==> src/rtl/sd_spi_card_responder.sv <==
// SPI-mode SD card model: decodes CMD0/8/17/55/58 and ACMD41, answers with R1/R3/R7
// and serves 512-byte read blocks whose bytes follow a block-number-seeded ramp.
module sd_spi_card_responder #(
   parameter int INIT_POLLS = 4,
   parameter int NCR_BYTES  = 1,
   parameter int TOKEN_GAP  = 2,
   parameter bit CCS_BIT    = 1'b1
) (
   input  logic       clk210_p,
   input  logic       reset_n_p,
   input  logic       sd_spi_sck_p,
   input  logic       sd_spi_ss_p,
   input  logic       sd_spi_mosi_p,
   output logic       sd_spi_miso_p,
   output logic       card_ready_p,
   output logic       cmd_strobe_p,
   output logic [5:0] last_cmd_p
);
   typedef enum logic [2:0] {CMD_HUNT, RX_CMD, NCR, RESP, GAP, DATA} state_t;

   state_t      r_state;
   logic [1:0]  r_sck_sync, r_ss_sync, r_mosi_sync;
   logic        r_sck_d;
   logic [2:0]  r_bit_cnt, r_byte_cnt, r_resp_left;
   logic [6:0]  r_rx_shift;
   logic [7:0]  r_tx_shift, r_fill_cnt, r_blk, r_init_cnt;
   logic [5:0]  r_cmd_idx, r_last_cmd;
   logic [16:0] r_arg;            // only arg[16:0] is ever consumed
   logic [39:0] r_resp_buf;
   logic [9:0]  r_data_cnt;
   logic        r_data_pend, r_idle, r_app_cmd;
   logic        r_miso, r_card_ready, r_cmd_strobe;

   logic        w_sck_rise, w_sck_fall, w_ss_high;
   logic [7:0]  w_rx_byte, w_r1, w_flags, w_init_next, w_blk;
   logic [31:0] w_tail;
   logic [2:0]  w_len;
   logic        w_data_go, w_idle_next, w_ready_next;

   assign w_sck_rise = r_sck_sync[1] & ~r_sck_d;
   assign w_sck_fall = ~r_sck_sync[1] & r_sck_d;
   assign w_ss_high  = r_ss_sync[1];
   assign w_rx_byte  = {r_rx_shift, r_mosi_sync[1]};
   assign w_blk      = CCS_BIT ? r_arg[7:0] : r_arg[16:9];

   // Command execution, evaluated while the CRC byte is the byte just received
   always_comb begin
      w_idle_next  = r_idle;
      w_ready_next = r_card_ready;
      w_init_next  = r_init_cnt;
      w_flags      = 8'h00;
      w_tail       = 32'h0000_0000;
      w_len        = 3'd1;
      w_data_go    = 1'b0;
      case (r_cmd_idx)
         6'd0: begin
            if (w_rx_byte == 8'h95) begin
               w_idle_next  = 1'b1;
               w_ready_next = 1'b0;
               w_init_next  = 8'(INIT_POLLS);
            end else begin
               w_flags = 8'h08;
            end
         end
         6'd8: begin
            if (w_rx_byte == 8'h87) begin
               w_len  = 3'd5;
               w_tail = {16'h0000, 4'h0, r_arg[11:8], r_arg[7:0]};
            end else begin
               w_flags = 8'h08;
            end
         end
         6'd17: begin
            if (r_idle) w_flags = 8'h04;
            else        w_data_go = 1'b1;
         end
         6'd41: begin
            if (!r_app_cmd) begin
               w_flags = 8'h04;
            end else if (r_init_cnt != 8'd0) begin
               w_init_next = r_init_cnt - 8'd1;
            end else begin
               w_idle_next  = 1'b0;
               w_ready_next = 1'b1;
            end
         end
         6'd55: begin
            w_flags = 8'h00;
         end
         6'd58: begin
            w_len  = 3'd5;
            w_tail = {~r_idle, CCS_BIT & ~r_idle, 6'h3F, 8'h80, 16'h0000};
         end
         default: w_flags = 8'h04;
      endcase
      w_r1 = w_flags | {7'b0, w_idle_next};
   end

   always_ff @(posedge clk210_p or negedge reset_n_p) begin
      if (!reset_n_p) begin
         r_state      <= CMD_HUNT;
         r_sck_sync   <= 2'b00;
         r_ss_sync    <= 2'b11;
         r_mosi_sync  <= 2'b11;
         r_sck_d      <= 1'b0;
         r_bit_cnt    <= 3'd0;
         r_byte_cnt   <= 3'd0;
         r_resp_left  <= 3'd0;
         r_rx_shift   <= 7'd0;
         r_tx_shift   <= 8'hFF;
         r_fill_cnt   <= 8'd0;
         r_blk        <= 8'd0;
         r_init_cnt   <= 8'(INIT_POLLS);
         r_cmd_idx    <= 6'd0;
         r_last_cmd   <= 6'd0;
         r_arg        <= 17'd0;
         r_resp_buf   <= 40'd0;
         r_data_cnt   <= 10'd0;
         r_data_pend  <= 1'b0;
         r_idle       <= 1'b1;
         r_app_cmd    <= 1'b0;
         r_miso       <= 1'b1;
         r_card_ready <= 1'b0;
         r_cmd_strobe <= 1'b0;
      end else begin
         r_sck_sync   <= {r_sck_sync[0], sd_spi_sck_p};
         r_ss_sync    <= {r_ss_sync[0], sd_spi_ss_p};
         r_mosi_sync  <= {r_mosi_sync[0], sd_spi_mosi_p};
         r_sck_d      <= r_sck_sync[1];
         r_cmd_strobe <= 1'b0;
         if (w_ss_high) begin
            r_miso     <= 1'b1;
            r_bit_cnt  <= 3'd0;
            r_state    <= CMD_HUNT;
            r_tx_shift <= 8'hFF;
         end else if (w_sck_fall) begin
            r_miso     <= r_tx_shift[7];
            r_tx_shift <= {r_tx_shift[6:0], 1'b1};
         end else if (w_sck_rise) begin
            r_rx_shift <= w_rx_byte[6:0];
            r_bit_cnt  <= r_bit_cnt + 3'd1;
            // Byte boundary: the byte loaded here goes out during the next byte slot
            if (r_bit_cnt == 3'd7) begin
               r_tx_shift <= 8'hFF;
               case (r_state)
                  CMD_HUNT: begin
                     if (w_rx_byte[7:6] == 2'b01) begin
                        r_cmd_idx  <= w_rx_byte[5:0];
                        r_byte_cnt <= 3'd0;
                        r_state    <= RX_CMD;
                     end
                  end
                  RX_CMD: begin
                     if (r_byte_cnt == 3'd4) begin
                        r_cmd_strobe <= 1'b1;
                        r_last_cmd   <= r_cmd_idx;
                        r_app_cmd    <= (r_cmd_idx == 6'd55);
                        r_idle       <= w_idle_next;
                        r_card_ready <= w_ready_next;
                        r_init_cnt   <= w_init_next;
                        r_data_pend  <= w_data_go;
                        r_blk        <= w_blk;
                        r_resp_buf   <= {w_r1, w_tail};
                        r_resp_left  <= w_len;
                        if (NCR_BYTES == 0) begin
                           r_tx_shift  <= w_r1;
                           r_resp_buf  <= {w_tail, 8'h00};
                           r_resp_left <= w_len - 3'd1;
                           r_state     <= RESP;
                        end else begin
                           r_fill_cnt <= 8'(NCR_BYTES - 1);
                           r_state    <= NCR;
                        end
                     end else begin
                        r_arg      <= {r_arg[8:0], w_rx_byte};
                        r_byte_cnt <= r_byte_cnt + 3'd1;
                     end
                  end
                  NCR: begin
                     if (r_fill_cnt == 8'd0) begin
                        r_tx_shift  <= r_resp_buf[39:32];
                        r_resp_buf  <= {r_resp_buf[31:0], 8'h00};
                        r_resp_left <= r_resp_left - 3'd1;
                        r_state     <= RESP;
                     end else begin
                        r_fill_cnt <= r_fill_cnt - 8'd1;
                     end
                  end
                  RESP: begin
                     if (r_resp_left != 3'd0) begin
                        r_tx_shift  <= r_resp_buf[39:32];
                        r_resp_buf  <= {r_resp_buf[31:0], 8'h00};
                        r_resp_left <= r_resp_left - 3'd1;
                     end else if (r_data_pend) begin
                        r_data_cnt <= 10'd0;
                        if (TOKEN_GAP == 0) begin
                           r_tx_shift <= 8'hFE;
                           r_state    <= DATA;
                        end else begin
                           r_fill_cnt <= 8'(TOKEN_GAP - 1);
                           r_state    <= GAP;
                        end
                     end else begin
                        r_state <= CMD_HUNT;
                     end
                  end
                  GAP: begin
                     if (r_fill_cnt == 8'd0) begin
                        r_tx_shift <= 8'hFE;
                        r_state    <= DATA;
                     end else begin
                        r_fill_cnt <= r_fill_cnt - 8'd1;
                     end
                  end
                  DATA: begin
                     r_data_cnt <= r_data_cnt + 10'd1;
                     if (r_data_cnt < 10'd512)      r_tx_shift <= r_blk + r_data_cnt[7:0];
                     else if (r_data_cnt < 10'd514) r_tx_shift <= 8'h00;
                     else                           r_state    <= CMD_HUNT;
                  end
                  default: r_state <= CMD_HUNT;
               endcase
            end
         end
      end
   end

   assign sd_spi_miso_p = r_miso;
   assign card_ready_p  = r_card_ready;
   assign cmd_strobe_p  = r_cmd_strobe;
   assign last_cmd_p    = r_last_cmd;
endmodule

==> config.mk <==
export PLATFORM = ihp-sg13g2
export DESIGN_NAME = sd_spi_card_responder
export DESIGN_NICKNAME = d
export VERILOG_FILES = /design/src/rtl/sd_spi_card_responder.sv
export SDC_FILE = /design/constraint.sdc
export NUM_CORES = 1
export LEC_CHECK = 0
export BUFFER_PORTS_ARGS = -buffer_cell sg13g2_buf_4
export CAP_MARGIN = 5
export CORE_MARGIN = 17
export CORE_UTILIZATION = 34
export CTS_CLUSTER_SIZE = 7
export DETAILED_ROUTE_END_ITERATION = 10
export SYNTH_ARGS = -nofsm -noshare
export SYNTH_HDL_FRONTEND = slang
export SYNTH_SLANG_ARGS = --single-unit
==> constraint.sdc <==
create_clock -name clk210_p -period 2.65 [get_ports clk210_p]
set_clock_uncertainty 0.2 [all_clocks]
set_input_delay 0.3975 -clock clk210_p [delete_from_list [all_inputs] [get_ports clk210_p]]
set_output_delay 0.3975 -clock clk210_p [all_outputs]
set_load 0.1 [all_outputs]
==> results.sh, run 1 <==
export IMPL_htree_levels=5
export IMPL_grt_pass1_vias=5403
export IMPL_period_minus_slack_ns=2.17
export IMPL_yosysSeqAreaShare_pct=53.3
export IMPL_required_ns=2.68
export IMPL_end_kind="flop"
export IMPL_power_frac_seq_pct=52.4
export IMPL_ant_nets=0
export IMPL_ys_seq_elements=138
export IMPL_cts_made_buffers=49
export IMPL_dr_first_iter_drc_count=258
export IMPL_holdWs_ns=-0.00206
export IMPL_viasPerCell=6.36
export IMPL_drive_above_1_share_pct=8.70
export IMPL_synth_cells=740
export IMPL_die_area_mm2=0.0516
export IMPL_ff_latch_area_mm2=0.00676
export IMPL_clock_path_buffers=3
export IMPL_wl_metal2_um=11000
export IMPL_final_core_util_pct=39.5
export IMPL_wirelength_um=20600
export IMPL_clock_latency_ns=0.37
export IMPL_rsz0062_at_grt="no"
export IMPL_finalSetupViolations=0
export IMPL_run_status="finished, violations left"
export IMPL_arrival_ns=2.20
export IMPL_grt_pass1_wl_um=33600
export IMPL_multi_input_area_mm2=0.00507
export IMPL_postLayoutCellArea_mm2=0.0144
export IMPL_antenna_found_initial=0
export IMPL_cap_violations=0
export IMPL_synth_cell_types=35
export IMPL_fin_setup_tns_ns=0
export IMPL_die_w_um=227
export IMPL_placed_area_mm2=0.0128
export IMPL_grt_overflow=0
export IMPL_crit_fanout=8
export IMPL_n_antenna_cell=0
export IMPL_fillers=2222
export IMPL_cts_tree="done"
export IMPL_ys_warn_count=1
export IMPL_dpl_hpwl_um=14900
export IMPL_grt_max_degree=17
export IMPL_die_h_um=227
export IMPL_gp_congestion=0.462
export IMPL_synth_area_mm2=0.0127
export IMPL_peakVddDrop_v=0.00353
export IMPL_wl_per_cell_um=24.9
export IMPL_grt_usage_pct=5.44
export IMPL_nWellTaps=0
export IMPL_root_buffer="buf_8"
export IMPL_p_total_mw=5.56
export IMPL_vias=5267
export IMPL_nets=825
export IMPL_io_pins=14
export IMPL_min_from="r_mosi_sync[0]"
export IMPL_core_region_area_mm2=0.0364
export IMPL_ctsResizeCount=0
export IMPL_startpoint="r_sck_sync[1]"
export IMPL_row_count=50
export IMPL_fmax_mhz=462
export IMPL_regToRegStartpoint="r_sck_sync[1]"
export IMPL_metal3_length_um=9250
export IMPL_syn_area_per_cell_um2=17.1
export IMPL_drv_fanout=1
export IMPL_final_max_slew_viol_count=0
export IMPL_drtPass1Iterations=4
export IMPL_slew_headroom_pct=80.3
export IMPL_postCtsSetupRepairBufs=0
export IMPL_fin_crit_sh_pct=81.8
export IMPL_min_path_type="flop to flop"
export IMPL_syn_num_nets=745
export IMPL_placement_io_buffers=13
export IMPL_routed_wl_metal4_um=331
export IMPL_cellPowerDensity_mw_per_mm2=387
export IMPL_p_leak_nw=1460
export IMPL_worst_slew_pin_slew_ns=0.495
export IMPL_worstSetupPathType="flop to flop"
export IMPL_area_delta_synth_final_pct=13.4
export IMPL_finalHoldViolCount=2
export IMPL_combPwrFrac_pct=2.0
export IMPL_start_util_pct=34.9
export IMPL_clkTransAtPathRegs_ns=0.02
export IMPL_switching_share_pct=15.1
export IMPL_clock_sinks=138
export IMPL_violations="hold timing, fanout limit"
export IMPL_drc_errors=0
export IMPL_power_internal_mw=4.72
export IMPL_clkPwrFrac_pct=45.7
export IMPL_switchingPower_mw=0.838
export IMPL_cp_start_kind="flop"
metal layers:
| metal | part of all wire, % | track usage (%) | vias up |
|---|---|---|---|
| Metal3 | 45 | 9.05 | 63 |
| Metal5 | 0 | 0 | - |
| Metal4 | 1.6 | 0 | 0 |
| Metal1 | - | - | 2813 |
| Metal2 | 53 | 13.1 | 2391 |
final cells by class:
type	instances	area share (%)
inverters	40	1.51
clock buffers	49	10.5
repair buffers	88	5.36
multi-input cells	503	35.3
flip-flops and latches	138	47.0
clock inverters	10	0.379
per-stage QoR:
| step | setup slack, ns | cells |
|---|---|---|
| floorplan | 1.08 | 740 |
| global placement | 0.580 | 765 |
| detailed placement | 0.499 | 765 |
| CTS | 0.468 | 828 |
| global route | 0.283 | 828 |
| finish | 0.483 | 828 |
final timing paths:
path / endpoint / slack, ns / cells after the start
setup / recovery: r_init_cnt[2] / 0.48 / 8
hold / removal: r_mosi_sync[1] / -0.002 / 0
setup reg to reg: r_init_cnt[2] / 0.48 / 8
hold reg to reg: r_mosi_sync[1] / -0.002 / 0
max in group asynchronous: r_resp_buf[3] / 1.53 / 4
min in group asynchronous: r_cmd_idx[2] / 0.15 / 2
synth_stat cells:
cell type,count,area [um^2]
nor2b_1,7,63.5
a221oi_1,10,145
nand3b_1,5,63.5
and4_1,2,29.0
a22oi_1,14,152
nand2_2,1,10.9
o21ai_1,93,844
nand3_1,36,327
nand4_1,7,76.2
nor4_2,4,87.1
buf_2,13,118
buf_16,1,45.4
a21oi_1,36,327
nand2_1,95,689
or4_1,2,29.0
buf_4,4,58.1
xor2_1,10,145
nor4_1,10,109
inv_1,40,218
xnor2_1,13,189
dfrbpq_1,138,6760
and3_1,5,63.5
nand2b_1,21,191
and2_1,12,109
buf_1,34,247
or2_1,9,81.6
a21o_1,12,152
nor3_2,2,32.7
buf_8,7,165
nor2b_2,1,12.7
mux2_1,36,653
a21oi_2,1,14.5
nor3_1,15,136
nor2_1,41,298
or3_1,3,38.1
power groups by stage:
stage | Clock (mW) | Sequential (mW) | Combinational [mW]
2_1_floorplan | 0 | 2.92 | 0.0580
3_3_place_gp | 0 | 2.94 | 0.105
3_5_place_dp | 0 | 2.94 | 0.105
4_1_cts | 2.56 | 2.91 | 0.110
5_1_grt | 2.67 | 2.92 | 0.120
6_report | 2.54 | 2.91 | 0.109
placed cells by master, fill, tap and decap left out, drive strengths merged:
master       Yosys  routed
dfrbpq         138     138
buf             59     133
nand2           96      96
o21ai           93      93
inv             40      50
nor2            41      41
a21oi           37      37
nand3           36      36
mux2            36      36
nand2b          21      21
nor3            17      17
a22oi           14      14
nor4            14      14
xnor2           13      13
and2            12      12
a21o            12      12
a221oi          10      10
xor2            10      10
or2              9       9
nor2b            8       8
nand4            7       7
nand3b           5       5
and3             5       5
dlygate4sd3      0       4
or3              3       3
or4              2       2
and4             2       2
flip-flops by register name, indices dropped and copies added (netlist names), 3 cells and up:
signal / cells
r_bit_cnt: 3
r_cmd_idx: 6
r_data_cnt: 10
r_resp_left: 3
r_rx_shift: 7
r_state: 3
last_cmd_p: 6
r_tx_shift: 8
r_fill_cnt: 8
r_blk: 8
r_resp_buf: 40
r_init_cnt: 8
r_arg: 12
r_byte_cnt: 3
critical path, cell delays in order, from the launching register on:
cell and delay, ns:
dfrbpq_1 0.19, nor2b_1 0.26, and3_1 0.30, nand4_1 0.17, buf_1 0.16, a221oi_1 0.35
buf_1 0.18, nand3_1 0.12, o21ai_1 0.10
timing repair:
| action | 4_1_cts | 5_1_grt |
|---|---|---|
| hold buffers | 4 | 0 |
| endpoints found under the hold margin | 4 | 0 |
| endpoints found under the setup margin | 0 | 0 |
cell families (layout without fill, tap and decap cells):
| kind of cell | count (synthesis) | in the layout | share of synthesized area, % |
|---|---|---|---|
| xor+xnor | 23 | 23 | 2.63 |
| mux | 36 | 36 | 5.15 |
| compound gates | 166 | 166 | 12.9 |
| simple gates | 278 | 278 | 19.3 |
| buf+inv | 99 | 187 | 6.71 |
| flops | 138 | 138 | 53.3 |
(Power assumes the default switching activity.)
==> run 2, diff against run 1 <==
==> constraint.sdc (replaced) <==
create_clock -name clk210_p -period 2.1 [get_ports clk210_p]
set_clock_uncertainty 0.2 [all_clocks]
set_input_delay 0.315 -clock clk210_p [delete_from_list [all_inputs] [get_ports clk210_p]]
set_output_delay 0.315 -clock clk210_p [all_outputs]
set_load 0.1 [all_outputs]
==> run 2 against run 1 <==
Net effect: the run ends with fanout limit unresolved; maximum frequency up 17%; combinational power rose by 31%; worst setup slack got worse by 0.23 ns; cell count rose by 2.2%; critical path type unchanged; highest routed layer unchanged.
==> results.sh, run 2 (synthesis gave the netlist of run 1 again) <==
export IMPL_regToRegStartpoint="r_sck_sync[1]"
export IMPL_fmax_mhz=541
export IMPL_vias=5282
export IMPL_startpoint="r_sck_sync[1]"
export IMPL_placement_io_buffers=13
export IMPL_holdWs_ns=0.0100
export IMPL_layout_commonest_cell="dfrbpq_1"
export IMPL_violations="fanout limit"
export IMPL_die_w_um=227
export IMPL_antenna_found_initial=0
export IMPL_worst_slew_pin_slew_ns=0.391
export IMPL_fin_setup_tns_ns=0
export IMPL_final_max_slew_viol_count=0
export IMPL_start_util_pct=34.9
export IMPL_row_count=50
export IMPL_final_cells=846
export IMPL_nets=843
export IMPL_core_region_area_mm2=0.0364
export IMPL_cts_tree="done"
export IMPL_die_h_um=227
export IMPL_cellPowerDensity_mw_per_mm2=486
export IMPL_p_leak_nw=1450
export IMPL_finalHoldViolCount=0
export IMPL_n_antenna_cell=0
export IMPL_clock_latency_ns=0.38
export IMPL_drc_errors=0
export IMPL_clkTransAtPathRegs_ns=0.02
export IMPL_cap_violations=0
export IMPL_drive_above_1_share_pct=8.98
export IMPL_nWellTaps=0
export IMPL_wl_metal2_um=11400
export IMPL_area_delta_synth_final_pct=14.6
export IMPL_viasPerCell=6.24
export IMPL_clock_path_buffers=3
export IMPL_peakVddDrop_v=0.00750
export IMPL_crit_fanout=6
export IMPL_metal3_length_um=9700
export IMPL_worstSetupPathType="flop to flop"
export IMPL_wl_per_cell_um=25.3
export IMPL_required_ns=2.15
export IMPL_mostFrequentLayoutCells="dfrbpq_1 (138), nand2_1 (95), o21ai_1 (93)"
export IMPL_io_pins=14
export IMPL_period_minus_slack_ns=1.85
export IMPL_die_area_mm2=0.0516
export IMPL_finalSetupViolations=0
export IMPL_htree_levels=5
export IMPL_reg_top3="r_resp_buf x40, r_arg x12, r_data_cnt x10"
export IMPL_fillers=2225
export IMPL_gp_congestion=0.468
export IMPL_ant_nets=0
export IMPL_clock_sinks=138
export IMPL_dr_first_iter_drc_count=221
export IMPL_rsz0062_at_grt="no"
export IMPL_drtPass1Iterations=4
export IMPL_min_from="r_sck_sync[0]"
export IMPL_root_buffer="buf_8"
export IMPL_arrival_ns=1.90
export IMPL_run_status="finished, violations left"
export IMPL_grt_usage_pct=5.67
export IMPL_grt_pass1_wl_um=34600
export IMPL_routed_wl_metal4_um=300
export IMPL_grt_overflow=0
export IMPL_final_core_util_pct=39.9
export IMPL_fin_crit_sh_pct=88.1
export IMPL_min_path_type="flop to flop"
export IMPL_dpl_hpwl_um=15500
export IMPL_ctsResizeCount=0
export IMPL_cts_made_buffers=49
export IMPL_grt_max_degree=17
export IMPL_largest_register_ffs=40
export IMPL_grt_pass1_vias=5588
export IMPL_slew_headroom_pct=84.4
export IMPL_end_kind="flop"
export IMPL_drv_fanout=1
export IMPL_wirelength_um=21400
export IMPL_cp_start_kind="flop"
export IMPL_placed_cells=779
export IMPL_largest_register="r_resp_buf"
-- run 2: changes by cell type in the layout (fill, tap and decap cells not counted), sizes merged --
cell	change
buf	+17
dlygate4sd3	+1
-- run 2: layout make-up --
type	instances	area [um^2]	area share (%)
Timing Repair Buffer	106	924	6.36
Inverter	40	218	1.50
Multi-Input combinational cell	503	5070	34.9
Clock buffer	49	1500	10.4
Sequential cell	138	6760	46.5
Clock inverter	10	54.4	0.375
-- run 2: worst paths after layout --
kind                       slack (ns)  cells past startpoint             to
max in group asynchronous        1.25                      3  r_resp_buf[2]
min in group asynchronous        0.07                      2  r_init_cnt[3]
max reg2reg                      0.25                      5       r_arg[9]
min reg2reg                      0.01                      0  r_sck_sync[1]
max                              0.25                      5       r_arg[9]
min                              0.01                      0  r_sck_sync[1]
-- run 2: critical path, cell delays in order, from the launching register on --
cell and delay (ns):
dfrbpq_1 0.19, nor2b_1 0.17, nand4_1 0.35, buf_1 0.21, nor2_1 0.34, mux2_1 0.25
-- run 2: metal layers --
layer	share of wire, %	vias to the layer above	global-route usage [%]
Metal2	53	2389	13.3
Metal3	45	45	9.53
Metal1	-	2848	-
Metal5	0	-	0
Metal4	1.4	0	0.254
-- run 2: what timing repair did --
action / CTS / global route
hold buffers: 5 / 0
hold endpoints to repair: 5 / 0
setup buffers: 0 / 3
setup endpoints to repair: 0 / 23
-- run 2: per-stage QoR --
stage / instance area, um^2 / setup slack [ns] / power, mW
2_1_floorplan: 12700 / 0.526 / 3.76
3_3_place_gp: 12900 / 0.192 / 3.84
3_5_place_dp: 12900 / 0.189 / 3.84
4_1_cts: 14500 / 0.161 / 7.07
5_1_grt: 14500 / 0.0584 / 7.23
6_report: 14500 / 0.250 / 7.06
-- run 2: power by group --
| part | total, mW | internal, mW | switching (mW) |
|---|---|---|---|
| clock | 3.24 | 2.27 | 0.965 |
| sequential | 3.68 | 3.63 | 0.0451 |
| combinational | 0.143 | 0.0614 | 0.0811 |
| total | 7.06 | 5.97 | 1.09 |
==> run 3, diff against run 2 <==
--- a/config.mk
+++ b/config.mk
@@ -5,12 +5,15 @@
 export SDC_FILE = /design/constraint.sdc
 export NUM_CORES = 1
 export LEC_CHECK = 0
+export ABC_AREA = 1
 export BUFFER_PORTS_ARGS = -buffer_cell sg13g2_buf_4
 export CAP_MARGIN = 5
+export CORE_ASPECT_RATIO = 0.8
 export CORE_MARGIN = 17
-export CORE_UTILIZATION = 34
+export CORE_UTILIZATION = 58
 export CTS_CLUSTER_SIZE = 7
 export DETAILED_ROUTE_END_ITERATION = 10
+export PLACE_DENSITY = 0.78
 export SYNTH_ARGS = -nofsm -noshare
 export SYNTH_HDL_FRONTEND = slang
 export SYNTH_SLANG_ARGS = --single-unit
==> run 3 against run 2 <==
Net effect: the flow still finishes with violations (fanout limit); largest power group unchanged; synthesized cell count grew 1.6%; critical path type unchanged; worst setup slack worse by 0.098 ns; critical endpoint is now r_resp_buf[9]; via count increased by 3.9%.
==> results.sh, run 3 <==
export IMPL_path_cells="inv_4 -> nor2_1 -> inv_1 -> nor2_1 -> inv_1 -> nor2_1 -> nor4_1 -> nand2_2 -> buf_2 -> buf_1 -> a21o_1 -> o21ai_1 -> o21ai_1"
export IMPL_cts_made_buffers=49
export IMPL_yosys_top_cells_count="dfrbpq_1 (138), inv_1 (108), o21ai_1 (106)"
export IMPL_switchingPower_mw=1.11
export IMPL_drtPass1Iterations=5
export IMPL_mostFrequentLayoutCells="dfrbpq_1 (138), inv_1 (118), o21ai_1 (106)"
export IMPL_max_stage_delay_ns=0.21
export IMPL_root_buffer="buf_8"
export IMPL_dpl_hpwl_um=15600
export IMPL_finalSetupViolations=0
export IMPL_ant_nets=0
export IMPL_gp_congestion=0.482
export IMPL_nets=866
export IMPL_holdWs_ns=0.00000311
export IMPL_layout_commonest_cell="dfrbpq_1"
export IMPL_viasPerCell=6.32
export IMPL_arrival_ns=1.99
export IMPL_io_pins=14
export IMPL_start_util_pct=59.8
export IMPL_yosysSeqAreaShare_pct=56.7
export IMPL_combPwrFrac_pct=2.7
export IMPL_power_internal_mw=5.95
export IMPL_wirelength_um=21200
export IMPL_switching_share_pct=15.7
export IMPL_die_w_um=194
export IMPL_period_minus_slack_ns=1.95
export IMPL_nWellTaps=0
export IMPL_die_h_um=162
export IMPL_fin_crit_sh_pct=92.8
export IMPL_drc_errors=0
export IMPL_run_status="finished, violations left"
export IMPL_grt_pass1_vias=5488
export IMPL_cap_violations=0
export IMPL_yosysMostFrequentCell="dfrbpq_1"
export IMPL_synth_area_mm2=0.0119
export IMPL_synth_largest_area_cell="dfrbpq_1"
export IMPL_grt_pass1_wl_um=34600
export IMPL_grt_usage_pct=9.34
export IMPL_clkTransAtPathRegs_ns=0.02
export IMPL_cts_tree="done"
export IMPL_fin_setup_tns_ns=0
export IMPL_worstSetupPathType="flop to flop"
export IMPL_largest_register_ffs=40
export IMPL_die_area_mm2=0.0315
export IMPL_reg_top3="r_resp_buf x40, r_arg x12, r_data_cnt x10"
export IMPL_clock_sinks=138
export IMPL_n_antenna_cell=0
export IMPL_syn_area_per_cell_um2=15.9
export IMPL_fmax_mhz=513
export IMPL_core_region_area_mm2=0.0199
export IMPL_peakVddDrop_v=0.00770
export IMPL_power_frac_seq_pct=51.7
export IMPL_ys_warn_count=1
export IMPL_grt_max_degree=17
export IMPL_wl_per_cell_um=24.4
export IMPL_syn_num_nets=757
export IMPL_dr_first_iter_drc_count=395
export IMPL_clock_latency_ns=0.37
export IMPL_row_count=33
export IMPL_largest_register="r_resp_buf"
export IMPL_p_total_mw=7.07
export IMPL_crit_path_top_delay_cell="dfrbpq_1"
export IMPL_min_path_type="flop to flop"
export IMPL_rsz0062_at_grt="no"
export IMPL_required_ns=2.14
export IMPL_ys_seq_elements=138
export IMPL_synth_cells=752
export IMPL_cellPowerDensity_mw_per_mm2=503
export IMPL_cp_start_kind="flop"
export IMPL_antenna_found_initial=0
export IMPL_grt_overflow=0
export IMPL_violations="fanout limit"
export IMPL_synth_top_area_share_pct=56.7
export IMPL_path_buf_inv=5
export IMPL_synth_area_leaders="dfrbpq_1 (57%), o21ai_1 (8.1%), nand2_1 (6.4%)"
export IMPL_synthFlopType="dfrbpq_1"
export IMPL_crit_fanout=7
export IMPL_drv_fanout=1
export IMPL_final_max_slew_viol_count=0
export IMPL_synth_cell_types=31
export IMPL_finalHoldViolCount=0
export IMPL_p_leak_nw=474
export IMPL_worst_slew_pin_slew_ns=0.309
export IMPL_vias=5489
export IMPL_area_delta_synth_final_pct=17.7
export IMPL_htree_levels=5
export IMPL_crit_path_frequent_cell="nor2_1"
export IMPL_end_kind="flop"
export IMPL_clkPwrFrac_pct=45.6
export IMPL_clock_path_buffers=3
export IMPL_placement_io_buffers=13
export IMPL_cp_top_family="simple AND/OR/NAND/NOR gates"
export IMPL_drive_above_1_share_pct=11.3
export IMPL_slew_headroom_pct=87.7
[run 3: cell types whose count changed after synthesis, moves of 11 or more]
cell	before	now
a21oi_1	36	53
nor2_2	0	12
o21ai_1	93	106
buf_1	34	13
inv_1	40	108
nand2b_1	21	4
nor2_1	41	68
and2_1	12	1
mux2_1	36	7
[run 3: cells by family (layout without fill, tap and decap cells)]
| group | after synthesis | after routing | synth area share, % |
|---|---|---|---|
| AO/OA/AOI/OAI | 180 | 180 | 14.3 |
| AND/OR/NAND/NOR | 269 | 269 | 18.6 |
| buffers and inverters | 141 | 258 | 7.29 |
| flip-flops | 138 | 138 | 56.7 |
| multiplexers | 7 | 7 | 1.06 |
| XOR/XNOR | 17 | 17 | 2.07 |
[run 3: path summary, 6_finish.rpt]
| kind | from | endpoint | slack (ns) | depth (start not counted) |
|---|---|---|---|---|
| worst min register to register | r_mosi_sync[0] | r_mosi_sync[1] | 0.000003 | 0 |
| worst min-delay path | r_mosi_sync[0] | r_mosi_sync[1] | 0.000003 | 0 |
| worst max register to register | r_state[0] | r_resp_buf[9] | 0.15 | 13 |
| max in group asynchronous | reset_n_p | r_resp_buf[22] | 0.80 | 4 |
| worst max-delay path | r_state[0] | r_resp_buf[9] | 0.15 | 13 |
| min in group asynchronous | reset_n_p | r_init_cnt[3] | 0.33 | 2 |
[run 3: power groups by stage]
stage | Sequential (mW) | Combinational (mW) | Clock [mW]
6_report | 3.65 | 0.194 | 3.22
2_1_floorplan | 3.67 | 0.0982 | 0
3_5_place_dp | 3.68 | 0.183 | 0
4_1_cts | 3.65 | 0.193 | 3.23
5_1_grt | 3.66 | 0.216 | 3.37
3_3_place_gp | 3.68 | 0.177 | 0
[run 3: stage by stage]
stage                     util (%)  setup slack (ns)  area [um^2]  instances
after CTS                     70.4             0.150        14000        869
after global routing          70.4            0.0163        14000        869
after global placement        62.1             0.250        12400        804
after detailed placement      62.1             0.146        12400        804
final                         70.4             0.152        14000        869
after floorplan                  -             0.543        11900        752
[run 3: layer usage]
metal | wire (um) | GRT usage, % | part of all wire (%)
Metal2 | 10900 | 23.1 | 52
Metal3 | 9500 | 15.0 | 45
Metal4 | 728 | 0.0981 | 3.4
Metal5 | 32 | 0 | 0.15
[run 3: final cells by class]
type | count | area, um^2
Sequential cell | 138 | 6760
Inverter | 117 | 664
Multi-Input combinational cell | 473 | 4300
Clock inverter | 10 | 54.4
Timing Repair Buffer | 82 | 757
Clock buffer | 49 | 1500
Fill cell | 874 | 5890
[run 3: timing repair]
item,CTS,global route
resized for setup,0,2
setup buffers,0,0
endpoints found under the hold margin,7,0
setup endpoints to repair,0,6
hold buffers,6,0
